`src/rtl/pck_socket_fifo.sv`:
```
`default_nettype none
// ============================================================================
//  Module      : pck_socket_fifo
//  Description : Socket-side input buffer in front of a PCK processing module.
//                Words arrive on a data/dv push port. They are handed to the
//                module through a registered pop port with one cycle of read
//                latency. The empty state is reported back upstream.
//                Full and empty come from an occupancy counter, not from
//                comparing the pointers.
//  Options     : `define PCK_SOCKET_FIFO_STATS_EN adds the ovf_cnt, udf_cnt
//                and err_sticky error-statistics outputs.
//  Revision    : 1.0 - initial release
// ============================================================================
module pck_socket_fifo #(
  parameter int DATA_WIDTH  = 8,
  parameter int DEPTH       = 16,
  parameter int AFULL_LEVEL = 14
) (
  input  logic                       clk,
  input  logic                       rst,
  input  logic [DATA_WIDTH-1:0]      in_data,
  input  logic                       in_dv,
  output logic                       in_empty,
  output logic                       almost_full,
  output logic [DATA_WIDTH-1:0]      out_data,
  output logic                       out_dv,
  output logic                       out_full,
  input  logic                       out_rd_en,
`ifdef PCK_SOCKET_FIFO_STATS_EN
  output logic [15:0]                ovf_cnt,
  output logic [15:0]                udf_cnt,
  output logic                       err_sticky,
`endif
  output logic [$clog2(DEPTH):0]     count
);

  localparam int PTR_W = $clog2(DEPTH);
  localparam int CNT_W = PTR_W + 1;

  localparam logic [CNT_W-1:0] c_depth = CNT_W'(DEPTH);
  localparam logic [CNT_W-1:0] c_afull = CNT_W'(AFULL_LEVEL);
  localparam logic [CNT_W-1:0] c_one   = CNT_W'(1);
  localparam logic [PTR_W-1:0] c_ptr1  = PTR_W'(1);

  logic [DATA_WIDTH-1:0] r_mem [DEPTH];
  logic [PTR_W-1:0]      r_wr_ptr;
  logic [PTR_W-1:0]      r_rd_ptr;

  logic                  w_not_empty;
  logic                  w_not_full;
  logic                  w_pop;
  logic                  w_push;
  logic [CNT_W-1:0]      w_count_nxt;

  // A pop needs a stored word. A push needs a free slot, or a slot freed by
  // a pop in the same cycle. An empty FIFO never falls through.
  always_comb begin
    w_not_empty = (count != '0);
    w_not_full  = (count < c_depth);
    w_pop       = out_rd_en && w_not_empty;
    w_push      = in_dv && (w_not_full || w_pop);
  end

  // Next occupancy: push-only adds one, pop-only removes one, both or neither hold.
  always_comb begin
    w_count_nxt = count;
    if (w_push && !w_pop) begin
      w_count_nxt = count + c_one;
    end else if (w_pop && !w_push) begin
      w_count_nxt = count - c_one;
    end
  end

  // Pointers and occupancy; the pointers wrap naturally at DEPTH.
  always_ff @(posedge clk) begin
    if (!rst) begin
      r_wr_ptr <= '0;
      r_rd_ptr <= '0;
      count    <= '0;
    end else begin
      if (w_push) begin
        r_wr_ptr <= r_wr_ptr + c_ptr1;
      end
      if (w_pop) begin
        r_rd_ptr <= r_rd_ptr + c_ptr1;
      end
      count <= w_count_nxt;
    end
  end

  // Storage array. It has no reset: its contents are don't-care until written.
  always_ff @(posedge clk) begin
    if (rst && w_push) begin
      r_mem[r_wr_ptr] <= in_data;
    end
  end

  // Read port: register the head word on a pop and pulse out_dv for one cycle.
  // When no pop is accepted, out_data keeps its last value.
  always_ff @(posedge clk) begin
    if (!rst) begin
      out_data <= '0;
      out_dv   <= 1'b0;
    end else begin
      out_dv <= w_pop;
      if (w_pop) begin
        out_data <= r_mem[r_rd_ptr];
      end
    end
  end

  // Status flags are registered from the post-update count.
  // They therefore track count exactly, with no extra cycle of lag.
  always_ff @(posedge clk) begin
    if (!rst) begin
      in_empty    <= 1'b1;
      out_full    <= 1'b0;
      almost_full <= 1'b0;
    end else begin
      in_empty    <= (w_count_nxt == '0);
      out_full    <= (w_count_nxt == c_depth);
      almost_full <= (w_count_nxt >= c_afull);
    end
  end

`ifdef PCK_SOCKET_FIFO_STATS_EN
  logic w_drop;
  logic w_refuse;

  // Error events: a push dropped while full, or a pop refused while empty.
  always_comb begin
    w_drop   = in_dv && !w_push;
    w_refuse = out_rd_en && !w_pop;
  end

  // Saturating error counters, plus a sticky flag. Only reset clears them.
  always_ff @(posedge clk) begin
    if (!rst) begin
      ovf_cnt    <= '0;
      udf_cnt    <= '0;
      err_sticky <= 1'b0;
    end else begin
      if (w_drop && (ovf_cnt != 16'hFFFF)) begin
        ovf_cnt <= ovf_cnt + 16'd1;
      end
      if (w_refuse && (udf_cnt != 16'hFFFF)) begin
        udf_cnt <= udf_cnt + 16'd1;
      end
      if (w_drop || w_refuse) begin
        err_sticky <= 1'b1;
      end
    end
  end
`endif

endmodule
`default_nettype wire

```
`config.mk`:
```
export PLATFORM = ihp-sg13g2
export DESIGN_NAME = pck_socket_fifo
export DESIGN_NICKNAME = d
export VERILOG_FILES = /design/src/rtl/pck_socket_fifo.sv
export SDC_FILE = /design/constraint.sdc
export NUM_CORES = 1
export LEC_CHECK = 0
export ABC_AREA = 1
export BUFFER_PORTS_ARGS = -buffer_cell sg13g2_buf_2
export CAP_MARGIN = 20
export CORE_ASPECT_RATIO = 2
export CORE_MARGIN = 20
export CORE_UTILIZATION = 60
export DETAILED_ROUTE_END_ITERATION = 7
export PLACE_DENSITY_LB_ADDON = 0.05
export SLEW_MARGIN = 20
export SYNTH_ARGS = -nofsm -noshare
export SYNTH_HDL_FRONTEND = slang
export SYNTH_SLANG_ARGS = --single-unit
```
`constraint.sdc`:
```
create_clock -name clk -period 1.37 [get_ports clk]
set_input_delay 0.137 -clock clk [delete_from_list [all_inputs] [get_ports clk]]
set_output_delay 0.137 -clock clk [all_outputs]
set_load 0.02 [all_outputs]
```
### Word level (Yosys, flattened, before mapping)

Memories as Yosys holds them, arrays and structs flattened. A register that Yosys moved wholly into a read port is not among the register bits.
Index checks and enable logic that the tools add are counted.

| storage, ports and cells | value |
|---|---|
| bits in registers | 17 |
| latch bits | 0 |
| RAM bits | 128 |
| memory bits (read-only) | 0 |
| output and inout port bits | 17 |
| memories | 1 |

| cells by class | value |
|---|---|
| add/subtract/negate cells | 4 |
| $mul | 0 |
| divide/modulo/power cells | 0 |
| order comparisons | 2 |
| equal/unequal tests | 1 |
| shifts and indexed selects | 0 |
| multiplexer cells | 4 |
| bitwise gates (word level) | 0 |
| reductions and logical operators | 11 |

Memory list:

| memory | words | bits a word | read ports | clocked after Yosys merged registers in | write ports | line | source |
|---|---|---|---|---|---|---|---|
| r_mem | 16 | 8 | 1 | 1 | 1 | 45 | `logic [DATA_WIDTH-1:0] r_mem [DEPTH];` |

Operators with widths:

| operator | count |
|---|---|
| $mux W5 | 2 |
| $add A4 B1 Y4 const B | 2 |
| $add A5 B1 Y5 const B | 1 |
| $eq A5 B5 Y1 const B | 1 |
| $ge A5 B4 Y1 const B | 1 |
| $logic_and A1 B1 Y1 | 5 |
| $logic_not A5 Y1 | 1 |
| $lt A5 B5 Y1 const B | 1 |
| $reduce_bool A5 Y1 | 1 |
| $sub A5 B1 Y5 const B | 1 |
| $logic_not A1 Y1 | 3 |
| $mux W1 | 2 |
| $logic_or A1 B1 Y1 | 1 |

### Logic depth before layout (Yosys ltp)

Gate-level depths: netlist (run 1).

| depth | value |
|---|---|
| depth after elaboration | 9 |
| depth in mapped cells | 11 |

### Least setup slack after synthesis (run 1)

OpenSTA, ideal clock, no wires.

| path | value |
|---|---|
| path type | reg-to-reg |
| start point | reg count[4] |
| end point | mem r_mem[7][7] |
| library setup time | 0.128 ns |
| arrival time | 0.996 ns |
| required time | 1.242 ns |
| slack | 0.245 ns |
| cell stages (with the launch flop) | 11 |
| path buffers | 1 |
| clock period less this slack | 1.125 ns |
| cells stage by stage | dfrbpq_1 > inv_4 > nor2_2 > nor2_2 > nand2_2 > nor2_2 > inv_2 > nor2_2 > nand2_2 > buf_8 > o21ai_1 |

| between the ends | value |
|---|---|
| cells in the longest elaborated chain, start to end | 7 |
| elaborated cells on any way between the ends | 8 |

Ends and longest elaborated chain:

| item | line | source |
|---|---|---|
| start, declared | 34 | `output logic [$clog2(DEPTH):0] count` |
| start signal, assigned | 87 | `count <= w_count_nxt;` |
| branches (longest 2 deep; another with $lt A5 B5 Y1) | n/a |  |
| $logic_or A1 B1 Y1 * | 61 | `w_push = in_dv && (w_not_full \|\| w_pop);` |
| $logic_and A1 B1 Y1 * | 61 |  |
| $logic_and A1 B1 Y1 * | 93 | `if (rst && w_push) begin` |
| $mux W1 * | 93 |  |
| $mux W1 (implied by the code) * | 94 | `r_mem[r_wr_ptr] <= in_data;` |
| end, declared | 45 |  |

Mark *: on every way between the ends.

### Worst setup path in the final report (run 1)

| path | value |
|---|---|
| start point | reg count[0] |
| end point | reg almost_full |

| between the ends | value |
|---|---|
| cells in the longest elaborated chain, start to end | 9 |
| elaborated cells on any way between the ends | 14 |

Ends and longest elaborated chain:

| item | line | source |
|---|---|---|
| branches (longest 7 deep; another with $lt A5 B5 Y1) | n/a |  |
| $mux W5 * | 67 | `if (w_push && !w_pop) begin` |
| $ge A5 B4 Y1 * | 122 | `almost_full <= (w_count_nxt >= c_afull);` |
| end signal, assigned | 122 |  |
| end, declared | 24 | `output logic almost_full,` |

Marks and branches as above.
A chain may end at the register's enable or synchronous reset.

==> results.json, run 1 <==
{
  "irDropWorstVdd_mv": 18.35,
  "core.rowCount": 54,
  "finalSetupViolCount": 0,
  "hp-class": "input port to register",
  "core_area_sq_um": 21160,
  "drc": 0,
  "relSlewSlack": 0.8900,
  "pwr-share-clk": 0.358,
  "die-width_um": 144.3,
  "start_util": 0.6168,
  "finalNetCount": 1092,
  "hold_ws_ns": 0.02000,
  "instances_no_fill": 1085,
  "grt-ovfl-total": 0,
  "worst_pin_slew_ns": 0.2758,
  "grtUsagemetal2": 0.2977,
  "antenna_found_initial": 0,
  "crit_arrival_ns": 1.56,
  "cts.sinks": 153,
  "critPathLaunchType": "register",
  "dp_cells": 1015,
  "numCtsBuffers": 49,
  "finalClockSkew_ns": 0.006861,
  "taps": 0,
  "cts_buffer_depth": 3,
  "crit_chain": "nor2_2 -> nand3_1 -> nand2_2 -> nand3_1 -> nand2_1 -> xnor2_1 -> buf_1 -> nand3b_1 -> nand2_1",
  "maxCapViolCount": 0,
  "first_global_vias": 6140,
  "cpMaxStageDelayCell": "dfrbpq_1",
  "cts_tree": "done",
  "final_cell_mix": "nand2_1 (161), tiehi (153), dfrbpq_1 (152)",
  "grt_pass1_wl_um": 41200,
  "ys_ff_latch": 153,
  "layout_min_cycle_time_ns": 1.308,
  "final_layout_size_suffix_gt1_frac": 0.1465,
  "seq_area_frac_synth": 0.5742,
  "drt-vias-per-instance": 5.941,
  "power_switching_mw": 2.992,
  "diodes": 0,
  "clk_latency_ns": 0.37,
  "vias": 6446,
  "die_area_sq_um": 35870,
  "routedWlPerCell_um": 24.61,
  "finalHoldViolCount": 0,
  "cts.clk_slew.worst_paths_ns": 0.03,
  "synthDistinctLibCells": 28,
  "drt_iter0_markers": 459,
  "drv_slew": 0,
  "gp_congestion": 0.5163,
  "criticalPathCategory": "register to register",
  "critPathCaptureType": "register",
  "io-pin-count": 29,
  "final_common_cell": "nand2_1",
  "setup_tns_ns": 0,
  "setup_slack_ns": 0.06250,
  "post-place-ws_ns": 0.04634,
  "violations": "fanout limit",
  "fin_crit_sh": 0.9544,
  "dp_hpwl_um": 19880,
  "grt_max_degree": 17,
  "htreeDepth": 5,
  "leakage_nw": 399.0,
  "avgSynthCellArea_sq_um": 16.54,
  "die_h_um": 248.6,
  "cellPowerDensity_nw_per_um2": 844.8,
  "grtUsagemetal4": 0.008704,
  "io_buffers": 28,
  "max_stage_delay_ns": 0.22,
  "switching_share": 0.2149,
  "required_ns": 1.62,
  "final_antenna_net_count": 0,
  "drv_fanout": 1,
  "crit_fanout": 7,
  "p_comb_frac": 0.151,
  "yosys_warnings": 1,
  "grt-busiest-layer": "Metal2",
  "power.internal_mw": 10.93,
  "dr.pass1.iters": 5,
  "status": "complete, but fails checks",
  "use_metal3": 0.1253,
  "syn_area_sq_um": 13050,
  "grt_usage": 0.1018,
  "syn_inst": 789,
  "areaGrowthSynthToFinish_pct": 26.29,
  "cts_root_buf": "buf_8",
  "fmax_mhz": 764.8,
  "seq_power_share": 0.491,
  "wl_um": 26700
}
==> routing by layer <==
layer | vias up | routed length (um)
Metal3 | 287 | 9550
Metal1 | 3219 | -
Metal5 | - | 0
Metal4 | 0 | 1905
Metal2 | 2940 | 15240
==> logic make-up (layout without fill, tap and decap cells) <==
| group | count (synthesis) | after routing | synth area share |
|---|---|---|---|
| buffers and inverters | 78 | 222 | 0.05268 |
| other | 1 | 153 | 0.0005560 |
| flip-flops | 153 | 153 | 0.5742 |
| XOR/XNOR | 3 | 3 | 0.003336 |
| AO/OA/AOI/OAI | 202 | 202 | 0.1447 |
| AND/OR/NAND/NOR | 352 | 352 | 0.2245 |
==> synth_stat cells, drive strengths merged <==
cell type / number / share of area
nand2: 182 / 0.11
tiehi: 1 / 0.00056
xnor2: 3 / 0.0033
a221oi: 6 / 0.0067
nand2b: 50 / 0.035
a21oi: 37 / 0.026
buf: 49 / 0.039
o21ai: 147 / 0.10
a22oi: 11 / 0.0091
nor2: 36 / 0.022
a21o: 1 / 0.00097
nor3: 9 / 0.0079
nand3: 66 / 0.046
nor4: 1 / 0.00083
nor2b: 1 / 0.00070
nand4: 2 / 0.0017
dfrbpq: 153 / 0.57
and2: 4 / 0.0028
nand3b: 1 / 0.00097
inv: 29 / 0.014
==> per-stage QoR <==
step / util / power, mW / cell area [sq um]
2_1_floorplan: - / 8.175 / 14160
3_3_place_gp: 0.6965 / 8.785 / 14740
3_5_place_dp: 0.6965 / 8.847 / 14740
4_1_cts: 0.7701 / 13.83 / 16300
5_1_grt: 0.7789 / 14.39 / 16480
6_report: 0.7789 / 13.93 / 16480
==> power by group through the flow <==
stage	clock network, mW	logic, mW	registers, mW
CTS	5.00	1.99	6.83
global route	5.21	2.32	6.87
detailed placement	0	1.97	6.88
global placement	0	1.92	6.87
finish	4.98	2.10	6.84
floorplan	0	1.27	6.90
==> final cells by class <==
class	instances	area, sq um
clock buffer	49	1504
clock inverter	7	38.10
fill	918	4679
inverter	29	181.4
multi-input combinational	557	4873
sequential	153	7497
tie	153	1110
timing repair buffer	137	1279
==> critical path, delay by kind of cell (launching register included) <==
| kind | cells | cell delay [ns] |
|---|---|---|
| buffers and inverters | 1 | 0.12 |
| and+or+nand+nor | 7 | 0.69 |
| xor gates and xnor gates | 1 | 0.17 |
| DFF | 1 | 0.22 |
==> repair_timing <==
item                       CTS  global route
setup endpoints to repair    0            54
setup buffers                0            13
resized for setup            0            20
hold endpoints to repair     1             0
hold buffers                 1             0
==> state kept, by name, indices dropped and copies added (netlist names) <==
name / count
in_empty: 1
r_rd_ptr: 4
almost_full: 1
out_full: 1
out_dv: 1
out_data: 8
r_mem: 128
count: 5
r_wr_ptr: 4
==> path summary, 6_finish.rpt <==
path	cells after the start	to	slack [ns]	startpoint
max	9	almost_full	0.06	count[0]
min	3	r_mem[4][1]	0.02	in_data[1]
max reg2reg	9	almost_full	0.06	count[0]
min reg2reg	2	r_mem[1][1]	0.28	r_mem[1][1]
No activity file was read; power rests on OpenSTA's default activity.
==> run 2, diff against run 1 <==
ABC_AREA = 0   (was 1)
CORE_UTILIZATION = 61   (was 60)
==> run 2 against run 1 <==
The flow still finishes with violations (fanout limit). First-iteration DRC count shrank 47%. Sequential power shrank 2%. Synthesized area grew 2.9%. Non-clock buffer count shrank 32. Count of clock-buffer cells in the layout is the same. Clock power is essentially flat. Register-to-register slack lost 0.02 ns. Critical path type unchanged. Critical endpoint is now r_mem[15][4].
==> results.json, run 2 <==
{
  "status": "complete, but fails checks",
  "violations": "fanout limit",
  "drt-vias-per-instance": 6.032,
  "cellPowerDensity_nw_per_um2": 779.9,
  "finalClockSkew_ns": 0.006232,
  "synth_flop_cell": "dfrbpq_1",
  "yosys_warnings": 1,
  "r2r-start": "count[4]",
  "criticalPathCategory": "register to register",
  "cts_tree": "done",
  "io_buffers": 28,
  "fmax_mhz": 755.8,
  "crit_fanout": 6,
  "cts_setup_buffers": 0,
  "finalSetupViolCount": 0,
  "numCtsBuffers": 49,
  "areaGrowthSynthToFinish_pct": 20.94,
  "io-pin-count": 29,
  "cts.sinks": 153,
  "largest-register": "r_mem",
  "ys_top_cells_by_count": "dfrbpq_1 (153), mux2_1 (120), mux4_1 (32)",
  "dr.pass1.iters": 4,
  "leakage_nw": 449.5,
  "irDropWorstVdd_mv": 9.316,
  "r2r-end": "r_mem[15][4]",
  "final_layout_size_suffix_gt1_frac": 0.1530,
  "die-width_um": 144.9,
  "antenna_found_initial": 0,
  "hold_end": "r_mem[0][3]",
  "grt-ovfl-total": 0,
  "seq_area_frac_synth": 0.5580,
  "hp-class": "input port to register",
  "routedWlPerCell_um": 29.81,
  "ys_ff_latch": 153,
  "finalHoldViolCount": 0,
  "synthDistinctLibCells": 38,
  "vias": 4771,
  "cts.clk_slew.worst_paths_ns": 0.03,
  "taps": 0,
  "layout_min_cycle_time_ns": 1.323,
  "critPathCaptureType": "register",
  "drt_iter0_markers": 244,
  "worst_pin_slew_ns": 0.2766,
  "htreeDepth": 5,
  "rsz0062_at_grt": "yes",
  "yosysMostFrequentCell": "dfrbpq_1",
  "syn_inst": 535,
  "die_area_sq_um": 36210,
  "crit_arrival_ns": 1.57,
  "gp_congestion": 0.5161,
  "largest_register_ffs": 128,
  "final_antenna_net_count": 0,
  "finalNetCount": 798,
  "drv_slew": 0,
  "critPathLaunchType": "register",
  "worstHoldPathCells": 2,
  "cts_root_buf": "buf_8",
  "first_global_vias": 4995,
  "cts_buffer_depth": 3,
  "final_cell_mix": "dfrbpq_1 (153), tiehi (153), mux2_1 (120)",
  "core_area_sq_um": 21360,
  "reg2reg_slack_ns": 0.05,
  "min_from": "in_data[3]",
  "r2r_cells": 6,
  "drv_fanout": 1,
  "synth_top_cell_by_area": "dfrbpq_1",
  "maxCapViolCount": 0,
  "die_h_um": 249.9,
  "start_util": 0.6289,
  "power.total_mw": 12.67,
  "grt_usage": 0.09212,
  "relSlewSlack": 0.8897,
  "core.rowCount": 54,
  "drc": 0,
  "syn_area_sq_um": 13430,
  "instances_no_fill": 791,
  "yosys.area.top_type_share": 0.5580,
  "reg.largest.list": "r_mem (128), out_data (8), count (5)",
  "setup_tns_ns": 0,
  "dp_hpwl_um": 17480,
  "dp_cells": 730,
  "grt_pass1_wl_um": 36580,
  "diodes": 0,
  "wl_um": 23580,
  "hold_ws_ns": 0.03102,
  "clk_latency_ns": 0.36,
  "fin_crit_sh": 0.9658,
  "required_ns": 1.61,
  "avgSynthCellArea_sq_um": 25.11,
  "synth_area_leaders": "dfrbpq_1 (56%), mux2_1 (16%), mux4_1 (9.1%)",
  "grt_max_degree": 17,
  "num-fill-cells": 801
}
==> run 2: changes by cell type after synthesis, sizes merged, moves of 8 or more <==
cell,delta
nand2b,-39
nand2,-165
a21oi,-27
inv,-21
nand3,-48
mux4,+32
dlygate4sd2,+8
o21ai,-139
mux2,+128
a22oi,+8
nor2,-13
==> run 2: how the worst max path moves through the flow <==
| stage | start | to | slack (ns) |
|---|---|---|---|
| after floorplan | count[4] | r_mem[2][0] | 0.20 |
| after global placement | out_rd_en | r_mem[14][7] | 0.09 |
| after detailed placement | out_rd_en | out_full | 0.07 |
| after CTS | count[4] | r_mem[14][6] | 0.03 |
| after global routing | count[4] | r_mem[15][1] | -0.03 |
| final | count[4] | r_mem[15][4] | 0.05 |
==> run 2: repair_timing <==
| action | 4_1_cts | 5_1_grt |
|---|---|---|
| hold buffers | 4 | 1 |
| setup endpoints to repair | 0 | 18 |
| gates resized for setup | 0 | 7 |
| hold endpoints to repair | 8 | 1 |
==> run 2: critical path, stage by stage (launching register included) <==
cell and delay [ns]:
dfrbpq_1 0.22, nand2b_1 0.09, and3_1 0.18, nand3_1 0.23, nor2_2 0.15, buf_2 0.17, mux2_1 0.18
==> run 2: metal layers <==
layer   routed length, um  track usage  vias up
Metal1                  -            -     2437
Metal2              14040       0.2728     2207
Metal3               8626       0.1144      124
Metal4                887     0.002975        3
Metal5                 23            0        -
==> run 2: layout make-up <==
cell class	count	area, sq um	share of cell area
clock inverters	7	38.10	0.002346
tie cells	153	1110	0.06836
inverters	8	43.55	0.002681
flip-flops and latches	153	7495	0.4614
clock buffers	49	1504	0.09259
repair buffers	105	970.7	0.05976
multi-input cells	316	5082	0.3129
==> run 2: metrics by stage <==
step	worst slack, ns	util	area, sq um
3_3_place_gp	0.08867	0.6831	14590
3_5_place_dp	0.06699	0.6831	14590
5_1_grt	-0.02853	0.7605	16240
4_1_cts	0.03412	0.7584	16200
2_1_floorplan	0.1998	-	14540
6_report	0.04689	0.7605	16240
==> run 2: logic make-up (layout without fill, tap and decap cells) <==
| logic type | Yosys count | in the layout | synth area share |
|---|---|---|---|
| multiplexers | 160 | 160 | 0.2648 |
| flip-flops | 153 | 153 | 0.5580 |
| AND/OR/NAND/NOR | 108 | 108 | 0.07308 |
| buffers and inverters | 65 | 169 | 0.06390 |
| AO/OA/AOI/OAI | 39 | 39 | 0.02994 |
| XOR/XNOR | 9 | 9 | 0.009726 |
| other | 1 | 153 | 0.0005404 |
==> run 2: power breakdown <==
group	internal, mW	total (mW)	switching (mW)
clock	3.47	4.98	1.51
combinational	0.600	0.997	0.397
sequential	6.55	6.69	0.144
==> run 3, diff against run 2 <==
CORE_UTILIZATION = 60   (was 61)
==> run 3 against run 2 <==
Register-to-register slack gained 0.03 ns. The flow still finishes with violations (fanout limit). Critical path type unchanged. Worst hold slack lost 0.011 ns. Non-clock buffer count shrank 2. Via count shrank 0.40%. Sequential power about the same. Total power hardly changed. Cell count fell by 0.25%. Sequential share of layout area decreased by 0.062 points. Count of clock-buffer cells in the layout did not move. Combinational power hardly changed. Highest routed layer is now Metal4. Clock skew decreased by 0.00072 ns. Sequential cell count unchanged.
==> results.json, run 3 (synthesized netlist as in run 2, its figures left out) <==
{
  "min_from": "in_data[3]",
  "cts_root_buf": "buf_8",
  "io_buffers": 28,
  "worst_pin_slew_ns": 0.2662,
  "num-fill-cells": 873,
  "antenna_found_initial": 0,
  "final_layout_size_suffix_gt1_frac": 0.1483,
  "io-pin-count": 29,
  "finalSetupViolCount": 0,
  "die_h_um": 251.6,
  "dpl_cell_area_sq_um": 14670,
  "cpMaxStageDelayCell": "nand4_1",
  "vias": 4752,
  "path_delay_family": "simple AND/OR/NAND/NOR gates",
  "start_util": 0.6118,
  "irDropWorstVdd_mv": 9.292,
  "die_area_sq_um": 36680,
  "fin_crit_sh": 0.9452,
  "diodes": 0,
  "cts.clk_slew.worst_paths_ns": 0.03,
  "htreeDepth": 5,
  "finalClockSkew_ns": 0.005513,
  "core.rowCount": 55,
  "die-width_um": 145.8,
  "dr.pass1.iters": 4,
  "layout_min_cycle_time_ns": 1.295,
  "status": "complete, but fails checks",
  "drc": 0,
  "critPathCaptureType": "register",
  "finalHoldViolCount": 0,
  "crit_arrival_ns": 1.54,
  "drv_slew": 0,
  "clk_latency_ns": 0.37,
  "crit_path_frequent_cell": "buf_1",
  "max_stage_delay_ns": 0.24,
  "finish.utilization": 0.7409,
  "criticalPathCategory": "register to register",
  "startpoint": "count[4]",
  "grt-ovfl-total": 0,
  "required_ns": 1.62,
  "final_antenna_net_count": 0,
  "cts.sinks": 153,
  "grt_usage": 0.08966,
  "wl_um": 23060,
  "cellPowerDensity_nw_per_um2": 779.5,
  "final_cell_mix": "dfrbpq_1 (153), tiehi (153), mux2_1 (120)",
  "cts_buffer_depth": 3,
  "core_area_sq_um": 21950,
  "largest-register": "r_mem",
  "rsz0062_at_grt": "yes",
  "taps": 0,
  "hp-class": "input port to register",
  "grt_max_degree": 17,
  "crit_fanout": 6,
  "relSlewSlack": 0.8938,
  "dp_cells": 730,
  "first_global_vias": 5027,
  "dp_hpwl_um": 17450,
  "cts_tree": "done",
  "post-place-ws_ns": 0.02938,
  "violations": "fanout limit",
  "largest_register_ffs": 128,
  "finalNetCount": 796,
  "instances_no_fill": 789,
  "routedWlPerCell_um": 29.22,
  "drt_iter0_markers": 231,
  "gp_congestion": 0.5299,
  "critPathBufInv": 2,
  "areaGrowthSynthToFinish_pct": 21.10,
  "r2r-start": "count[4]",
  "maxCapViolCount": 0,
  "hold_ws_ns": 0.01959,
  "grt_pass1_wl_um": 36090,
  "drv_fanout": 1,
  "drt-vias-per-instance": 6.023,
  "fmax_mhz": 772.2,
  "critPathLaunchType": "register",
  "numCtsBuffers": 49,
  "leakage_nw": 478.8,
  "setup_slack_ns": 0.07507,
  "reg.largest.list": "r_mem (128), out_data (8), count (5)",
  "crit_chain": "buf_1 -> buf_1 -> or2_1 -> nand3_1 -> nand4_1 -> a221oi_1 -> a21o_1",
  "fin_area_sq_um": 16270
}
-- run 3: report_power, final --
part / total [mW] / switching, mW / internal, mW
logic: 1.01 / 0.410 / 0.599
clock network: 4.98 / 1.51 / 3.47
registers: 6.69 / 0.141 / 6.55
total: 12.7 / 2.06 / 10.6
-- run 3: final timing paths --
kind	end	slack (ns)	cells after the start
worst max-delay path	in_empty	0.08	7
worst min-delay path	r_mem[6][3]	0.02	2
worst max register to register	in_empty	0.08	7
worst min register to register	out_data[1]	0.29	2
-- run 3: layout make-up --
type	count	area [sq um]	share of cell area
Clock buffer	49	1504	0.09247
Clock inverter	7	38.10	0.002342
Inverter	8	43.55	0.002677
Multi-Input combinational cell	316	5079	0.3122
Sequential cell	153	7495	0.4608
Tie cell	153	1110	0.06827
Timing Repair Buffer	103	996.1	0.06124
-- run 3: layer usage --
metal   vias up  part of all wire  GRT usage  wire, um
Metal5        -                 0          0         0
Metal4        0             0.048   0.005111      1116
Metal3      145              0.37     0.1161      8559
Metal2     2179              0.58     0.2573     13380
Metal1     2428                 -          -         -
-- run 3: per-stage QoR --
step | power [mW] | setup TNS [ns]
6_report | 12.68 | 0
5_1_grt | 13.02 | -0.0003898
4_1_cts | 12.70 | 0
3_5_place_dp | 7.727 | 0
3_3_place_gp | 7.699 | 0
2_1_floorplan | 7.495 | 0
-- run 3: timing repair --
| item | CTS | global route |
|---|---|---|
| setup buffers | 0 | 0 |
| endpoints found under the hold margin | 3 | 0 |
| hold buffers | 3 | 0 |
| resized for setup | 0 | 1 |
| setup endpoints to repair | 0 | 5 |
